`src/rtl/regfile_wb_arbiter.sv`:
```
// Write-back arbiter for the single register-file write port.
// Port A (ALU) normally wins; port B (load unit) is guaranteed a grant after
// STARVE_MAX consecutive lost arbitrations. The winning write is registered,
// writes to x0 are accepted but not performed, and the registered write is
// exposed as a bypass for same-cycle reads.
//
// Handshake: a transfer on port x happens at a rising clk edge where
// x_valid && x_ready. Requesters hold valid/rd/data stable until accepted.
// x_ready depends only on the two valids and the starvation counter, never on
// rd or data. At most one ready is high per cycle. Both readies are low while
// rst_n is low.
module regfile_wb_arbiter #(
  parameter int XLEN       = 32,
  parameter int AW         = 5,
  parameter int STARVE_MAX = 3
) (
  input  logic            clk,
  input  logic            rst_n,
  input  logic            a_valid,
  input  logic [AW-1:0]   a_rd,
  input  logic [XLEN-1:0] a_data,
  output logic            a_ready,
  input  logic            b_valid,
  input  logic [AW-1:0]   b_rd,
  input  logic [XLEN-1:0] b_data,
  output logic            b_ready,
  output logic            rf_we,
  output logic [AW-1:0]   rf_wa,
  output logic [XLEN-1:0] rf_wd,
  output logic            byp_valid,
  output logic [AW-1:0]   byp_rd,
  output logic [XLEN-1:0] byp_data
);

  localparam int CW = $clog2(STARVE_MAX + 1);
  localparam logic [CW-1:0] STARVE_LIM = CW'(STARVE_MAX);

  logic [CW-1:0]   starve_q, starve_d;
  logic            we_q, we_d;
  logic [AW-1:0]   wa_q, wa_d;
  logic [XLEN-1:0] wd_q, wd_d;
  logic            grant_a, grant_b;
  logic [AW-1:0]   win_rd;
  logic [XLEN-1:0] win_data;

  // Grant decision: B wins when A is idle or B has lost STARVE_MAX times.
  // Readies are masked by rst_n so nothing is offered while in reset.
  always_comb begin
    grant_b = 1'b0;
    grant_a = 1'b0;
    if (rst_n) begin
      grant_b = b_valid && ((starve_q == STARVE_LIM) || !a_valid);
      grant_a = a_valid && !grant_b;
    end
    a_ready = grant_a;
    b_ready = grant_b;
  end

  // Winner mux plus next-state for the starvation counter and output register.
  always_comb begin
    win_rd   = grant_b ? b_rd   : a_rd;
    win_data = grant_b ? b_data : a_data;
    starve_d = starve_q;
    we_d     = 1'b0;
    wa_d     = wa_q;
    wd_d     = wd_q;
    if (!b_valid || grant_b) begin
      starve_d = '0;
    end else if (grant_a && (starve_q != STARVE_LIM)) begin
      starve_d = starve_q + 1'b1;
    end
    if (grant_a || grant_b) begin
      wa_d = win_rd;
      wd_d = win_data;
      we_d = (win_rd != '0);
    end
  end

  // State registers; asynchronous reset drops any pending write at once.
  always_ff @(posedge clk or negedge rst_n) begin
    if (!rst_n) begin
      starve_q <= '0;
      we_q     <= 1'b0;
      wa_q     <= '0;
      wd_q     <= '0;
    end else begin
      starve_q <= starve_d;
      we_q     <= we_d;
      wa_q     <= wa_d;
      wd_q     <= wd_d;
    end
  end

  assign rf_we     = we_q;
  assign rf_wa     = wa_q;
  assign rf_wd     = wd_q;
  assign byp_valid = we_q;
  assign byp_rd    = wa_q;
  assign byp_data  = wd_q;

endmodule

```
`config.mk`:
```
export PLATFORM = ihp-sg13g2
export DESIGN_NAME = regfile_wb_arbiter
export DESIGN_NICKNAME = d
export VERILOG_FILES = /design/src/rtl/regfile_wb_arbiter.sv
export SDC_FILE = /design/constraint.sdc
export NUM_CORES = 1
export LEC_CHECK = 0
export BUFFER_PORTS_ARGS = -buffer_cell sg13g2_buf_2
export CAP_MARGIN = 20
export CORE_MARGIN = 24
export CORE_UTILIZATION = 49
export DETAILED_ROUTE_END_ITERATION = 7
export PLACE_DENSITY_LB_ADDON = 0.15
export SKIP_LAST_GASP = 1
export SLEW_MARGIN = 15
export SYNTH_ARGS = -nofsm -noshare
export SYNTH_HDL_FRONTEND = slang
export SYNTH_SLANG_ARGS = --single-unit
```
`constraint.sdc`:
```
create_clock -name clk -period 1.5 [get_ports clk]
set_clock_uncertainty 0.05 [all_clocks]
set_input_delay 0.075 -clock clk [delete_from_list [all_inputs] [get_ports clk]]
set_output_delay 0.075 -clock clk [all_outputs]
set_load 0.03 [all_outputs]
```
* After elaboration in Yosys (flattened, before gate mapping)
Index checks and enable logic that the tools add are counted.
** Word-level totals
- Flip-flop bits (word level) :: 40
- Word-level logic and storage cells :: 25
- Input bits :: 78
- Output and inout bits :: 78
** Operators by class
- Muxes and demuxes :: 7
- Add/subtract/negate cells :: 1
- Eq/ne operators :: 2
- Reduce and logical (&&, ||, !) cells :: 11
** Operator list (count)
- 32-bit two-way mux :: 1
- 5-bit two-way mux :: 1
- 5-bit nonzero test :: 1
- 2-bit two-way mux :: 2
- 1-bit logical AND :: 3
- 1-bit logical NOT :: 3
- 1-bit logical OR :: 3
- 1-bit two-way mux :: 3
- 2-bit by 1-bit adder with 2-bit output, second input constant :: 1
- 2-bit == test, second input constant :: 1
- 2-bit != test, second input constant :: 1
- 2-bit nonzero test :: 1

* Logic depth before layout (Yosys ltp)
Gate-level depths: netlist of run 1.
- Depth in word-level cells :: 9
- Depth in mapped cells :: 7
- Mapped depth without buffers :: 5

* Worst setup path after synthesis of run 1
OpenSTA, ideal clock, no wires.
- Path kind :: register to register
- Start point :: register starve_q[0]
- End point :: register wd_q[1] (netlist: byp_data[1])
- Setup slack :: 0.591 ns
- Data required time :: 1.322 ns
- Path buffers :: 2
- Period minus slack after synthesis :: 0.909 ns
- Setup time :: 0.128 ns
- Cell stages (with the launch flop) :: 6
- Arrival :: 0.731 ns
- Cells stage by stage :: dfrbpq_1 nand2_1 a21oi_2 buf_8 buf_2 a22oi_1
** Between the ends
- Elaborated cells between the ends (all ways) :: 9
- Classes of those cells :: 1 x eq/ne; 3 x mux; 5 x reduce/logical
** RTL lines
- start: declaration :: line 38 : logic [CW-1:0] starve_q, starve_d;
- start signal: assignment :: line 87 : starve_q <= starve_d;
- 2-bit == test (*) :: line 52 : grant_b = b_valid && ((starve_q == STARVE_LIM) || !a_valid);
- 1-bit logical OR (*) :: line 52
- 1-bit logical AND (*) :: line 52
- 1-bit two-way mux (*) :: line 51 : if (rst_n) begin
- via b_ready :: line 26 : output logic b_ready,
- 32-bit two-way mux / 1-bit logical OR (equally long branches) :: line 62, 72
- end signal: assignment :: line 90 : wd_q <= wd_d;
- end: declaration :: line 41 : logic [XLEN-1:0] wd_q, wd_d;
Mark *: on every way through the listed nets, which the timed path passes. The rest lies on a longest branch.
A chain may end at the register's enable or synchronous reset.

* Worst setup path in the final report of run 1
- Start point :: register starve_q[0]
- End point :: register wd_q[15] (netlist: byp_data[15])
** Between the ends
- Cells in the longest elaborated chain, start to end :: 7
- Elaborated cells between the ends (all ways) :: 9
- Classes of those cells :: 1 x eq/ne; 3 x mux; 5 x reduce/logical
** RTL lines
- 2-bit == test (*) :: line 52
- 1-bit logical OR (*) :: line 52
- 1-bit logical AND (*) :: line 52
- 1-bit logical NOT :: line 53 : grant_a = a_valid && !grant_b;
- 1-bit logical AND :: line 53
- 1-bit two-way mux :: line 51
- 1-bit logical OR :: line 72 : if (grant_a || grant_b) begin
Every way passes the cells marked *; elsewhere a longest branch is shown, timed or not.

==> metrics, run 1 <==
status=completed; Via density=5.30; max-cap violation count=0; Placeable Area=7890 um2; initial antenna violation count=0; port bufs=155; Final Slew Violations=0; static leakage=167 nW; DR vias=2423; dominant cell type by area after synthesis=dfrbpq_1; WL Metal4=284 um; most common cell in the synthesized netlist=dfrbpq_1; DP Area=5140 um2; GRT Util Overall=0.0889; Pre-Repair DR Iteration Count=4; global-route wire length before repair=18900 um; largest cells by area after synthesis=dfrbpq_1 (48%), a22oi_1 (9.9%), a21oi_2 (7.5%); routed wire length on Metal3=5090 um; Initial Util=0.516; Routed Metal2 length=7410 um; cell family with most CP delay=buffers and inverters; # Taps=0; cell count along the critical path=7; RR Startpoint=starve_q[0]$_DFFE_PN0P_; gpl congestion=0.576; grt total ovfl=0; area grow syn2layout=49.6%; CTS H-tree depth=3; Rows=23; Routed Antenna Nets=0; final instance area=6090 um2; VDD IR-drop max=0.00831 V; fin nets=537; reg2reg path depth=7; CP Data Required Time=1.55 ns; period utilization=0.929; reg-to-reg slack, setup=0.11 ns; CTS tree=done; Setup WS post-layout=0.107 ns; max-fanout violation count=0; Setup WS pre-CTS=0.333 ns; Final Hold Viols=0; Slew headroom=0.901; Worst setup EP type=register; Antenna Cells=0; Routed WL per cell=28.0 um; Worst Path Arrival=1.44 ns; Synth Register Bits=40; Syn Inst Count=263; CTS max path bufs=2; Mean Syn Cell Area=15.5 um2; Reg clk slew, reported paths=0.04 ns; final wirelength=12800 um; Die ar.=19400 um2; total CTS buffers=9; CP max FO=8; Chip Width=139 um; Synth Flop Type=dfrbpq_1; Critical R2R Capture=byp_data[15]$_DFFE_PN0P_; Yosys cell types=22; final number of setup-violating endpoints=0; Min-Delay Path Class=primary input to register; sequential share of the synthesized area=0.481; yosys warns=1; Root Buffer=buf_4; f_max=718 MHz; Final Critical Period=1.39 ns; Slew @ Worst Pin=0.249 ns; Syn Nets=341; Slowest-stage cell, CP=dlygate4sd3_1; Hold EP=byp_data[28]$_DFFE_PN0P_; DRC Markers=0; fill count=344; most instantiated cells after synthesis=dfrbpq_1 (40), inv_1 (39), nand2_1 (39); CP startpoint kind=register; largest net degree at the start of global routing=9; buffer count from post-CTS setup fixing=0; WS Path Type=register to register; DP Wirelength=9870 um; Synth Cell Area=4070 um2; share of cells above drive strength 1=0.429; io pins=156; crit path cell chain=nand2_1 -> a21oi_2 -> buf_4 -> buf_1 -> a21oi_1 -> a22oi_1 -> dlygate4sd3_1; Worst Hold Launch=a_data[28]; post-synth top area share=0.481; setup TNS=0 ns; hold path cells=3; Iteration-0 DRC Markers=182; critical path's largest stage delay=0.38 ns; clock latency on the worst-skew pair=0.21 ns; die height=139 um; PwrDens=498 nW/um2; total power=0.00303 W; vias in the first global route=2529; Sink Count=40; RSZ-0062 raised after global routing=no; Buf+Inv Stages, Crit Path=3
[registers in the layout (all words and copies together), names as in the netlist]
| signal | cells |
|---|---|
| byp_rd | 5 |
| byp_data | 32 |
| starve_q | 2 |
| byp_valid | 1 |
[metal layers]
layer / share of wire / global-route usage
Metal2: 0.58 / 0.246
Metal3: 0.40 / 0.123
Metal4: 0.022 / 0.00166
Metal5: 0.00039 / 0
[cells by family after synthesis]
logic type,count (synthesis),synth area share
flip-flops,40,0.481
AND/OR/NAND/NOR,49,0.0945
buffers and inverters,94,0.202
AO/OA/AOI/OAI,80,0.222
[worst max-delay path by stage]
stage	startpoint	end	slack [ns]
final	starve_q[0]$_DFFE_PN0P_	byp_data[15]$_DFFE_PN0P_	0.11
after global routing	starve_q[0]$_DFFE_PN0P_	byp_data[16]$_DFFE_PN0P_	0.009
after CTS	starve_q[0]$_DFFE_PN0P_	byp_data[16]$_DFFE_PN0P_	0.02
after detailed placement	starve_q[0]$_DFFE_PN0P_	byp_data[0]$_DFFE_PN0P_	0.33
after global placement	starve_q[0]$_DFFE_PN0P_	byp_valid$_DFF_PN0_	0.40
after floorplan	starve_q[0]$_DFFE_PN0P_	byp_data[1]$_DFFE_PN0P_	0.59
[cells in the final DEF (no fill, tap or decap), drive strengths merged]
| master | netlist | routed |
|---|---|---|
| a21oi | 39 | 39 |
| inv | 40 | 40 |
| and2 | 1 | 1 |
| dlygate4sd3 | 0 | 50 |
| nand2 | 40 | 40 |
| nand4 | 1 | 1 |
| nand2b | 2 | 2 |
| nand3 | 1 | 1 |
| o21ai | 4 | 4 |
| nor3 | 1 | 1 |
| buf | 54 | 198 |
| nor4 | 1 | 1 |
| nor2b | 2 | 2 |
| a22oi | 37 | 37 |
| dfrbpq | 40 | 40 |
[layout make-up]
class,instances,area [um2],share of cell area
multi-input combinational,129,1290,0.212
clock buffer,9,131,0.0214
timing repair buffer,239,2490,0.408
sequential,40,1960,0.322
inverter,40,223,0.0366
[worst register-to-register path: stages (launching register included)]
cell	delay [ns]
dfrbpq_1	0.24
nand2_1	0.09
a21oi_2	0.14
buf_4	0.15
buf_1	0.12
a21oi_1	0.05
a22oi_1	0.07
dlygate4sd3_1	0.38
[per-stage QoR]
step	instances	utilization	hold WS (ns)
floorplan	263	-	0.112
CTS	457	0.771	0.000603
global route	457	0.773	0.000294
global placement	398	0.651	0.199
finish	457	0.773	0.00887
detailed placement	398	0.651	0.199
[power by group]
group	internal (W)	switching [W]
clock network	0.000220	0.000234
registers	0.00161	0.0000749
logic	0.000360	0.000536
total	0.00219	0.000845
[repair_timing]
action	4_1_cts	5_1_grt
gates resized for setup	0	4
endpoints found under the hold margin	37	0
hold buffers	50	0
endpoints found under the setup margin	0	2
Note: power is estimated with default switching activity, not from simulation.
==> run 2, diff against run 1 <==
- CORE_UTILIZATION: 49 -> 45
- clock period: 1.5 -> 1.34 ns (I/O delays scaled with it)
==> metrics, run 2 (synthesized netlist as in run 1, its figures left out) <==
PwrDens=524 nW/um2; Routed Antenna Nets=0; Pre-Repair DR Iteration Count=4; # Taps=0; Final Hold Viols=0; global-route wire length before repair=18700 um; port bufs=155; Worst Path Arrival=1.13 ns; grt total ovfl=0; period utilization=0.930; vias in the first global route=2560; DR vias=2537; Slowest-stage cell, CP=dlygate4sd3_1; CP max FO=8; Root Buffer=buf_4; status=completed; Reg clk slew, reported paths=0.05 ns; max-fanout violation count=0; Rows=24; Routed Metal2 length=7360 um; Die ar.=20500 um2; Iteration-0 DRC Markers=169; static leakage=193 nW; DRC Markers=0; f_max=803 MHz; Final Slew Violations=0; critical path's largest stage delay=0.36 ns; fin nets=566; Worst setup EP type=output port; Largest register FFs=32; Slew headroom=0.889; largest net degree at the start of global routing=9; RSZ-0062 raised after global routing=no; die height=143 um; Antenna Cells=0; Chip Width=143 um; final wirelength=13500 um; max-cap violation count=0; CP Data Required Time=1.22 ns; VDD IR-drop max=0.00601 V; area grow syn2layout=61.9%; WS Path Type=primary input to output port; total CTS buffers=9; final number of setup-violating endpoints=0; commonest cells after routing, fill and taps aside=buf_2 (159), dlygate4sd3_1 (76), dfrbpq_1 (40); GRT Util Overall=0.0861; DP Wirelength=9730 um; clock latency on the worst-skew pair=0.23 ns; number of gates resized after CTS=0; Post-Layout Cell Count=486; Routed WL per cell=27.8 um; CTS max path bufs=2; Via density=5.22; Inst Count DP=399; Min-Delay Path Class=primary input to register; most used cell, CP=buf_2; most common cell after layout, fill and taps aside=buf_2; routed wire length on Metal3=5660 um; fill count=373; setup TNS=0 ns; Final Critical Period=1.25 ns; io pins=156; Slew @ Worst Pin=0.279 ns; Placeable Area=8620 um2; share of cells above drive strength 1=0.403; Sink Count=40; crit path cell chain=dlygate4sd3_1 -> buf_2 -> nand3_1 -> nand2b_2 -> inv_4 -> buf_1 -> buf_2; CTS H-tree depth=3; CP startpoint kind=primary input; CTS tree=done; initial antenna violation count=0; Initial Util=0.472; WL Metal4=496 um; gpl congestion=0.599
## run 2: path summary, 6_finish.rpt
check / start / depth (start not counted) / endpoint / slack (ns)
min reg2reg: byp_data[10]$_DFFE_PN0P_ / 2 / byp_data[10]$_DFFE_PN0P_ / 0.26
max reg2reg: starve_q[0]$_DFFE_PN0P_ / 6 / byp_data[15]$_DFFE_PN0P_ / 0.13
min in group asynchronous: rst_n / 2 / byp_data[13]$_DFFE_PN0P_ / 0.15
max in group asynchronous: rst_n / 4 / byp_data[0]$_DFFE_PN0P_ / 0.49
min: a_valid / 5 / starve_q[1]$_DFFE_PN0P_ / 0.05
max: b_valid / 7 / a_ready / 0.09
## run 2: per-stage QoR
stage                     worst slack [ns]  hold slack [ns]  cell area [um2]   util  total power [W]
after floorplan                      0.431            0.104             4070      -          0.00246
after global placement               0.258            0.188             5210  0.604          0.00280
after detailed placement             0.206            0.191             5210  0.604          0.00281
after CTS                           0.0213          0.00132             6530  0.757          0.00345
after global routing                0.0161           0.0457             6590  0.765          0.00361
final                               0.0943           0.0534             6590  0.765          0.00346
## run 2: final cells by class
cell class,count,area (um2),share of cell area
Sequential cell,40,1960,0.297
Multi-Input combinational cell,129,1290,0.196
Inverter,40,223,0.0338
Timing Repair Buffer,268,2990,0.453
Clock buffer,9,131,0.0198
## run 2: power breakdown
part	internal, W	switching [W]
logic	0.000447	0.000611
clock network	0.000246	0.000267
registers	0.00180	0.0000840
## run 2: what timing repair did
item	CTS	global route
setup buffers	0	2
endpoints found under the hold margin	41	3
setup endpoints to repair	0	1
hold buffers	73	3
## run 2: critical path, delay by kind of cell
kind	cells	cell delay, ns
buffers and inverters	5	0.88
and+or+nand+nor	2	0.17
## run 2: layer usage
layer   GRT usage  vias to the layer above  part of all wire
Metal5          0                        -                 0
Metal4    0.00275                        0             0.037
Metal3      0.128                       62              0.42
Metal2      0.225                     1165              0.54
Metal1          -                     1310                 -
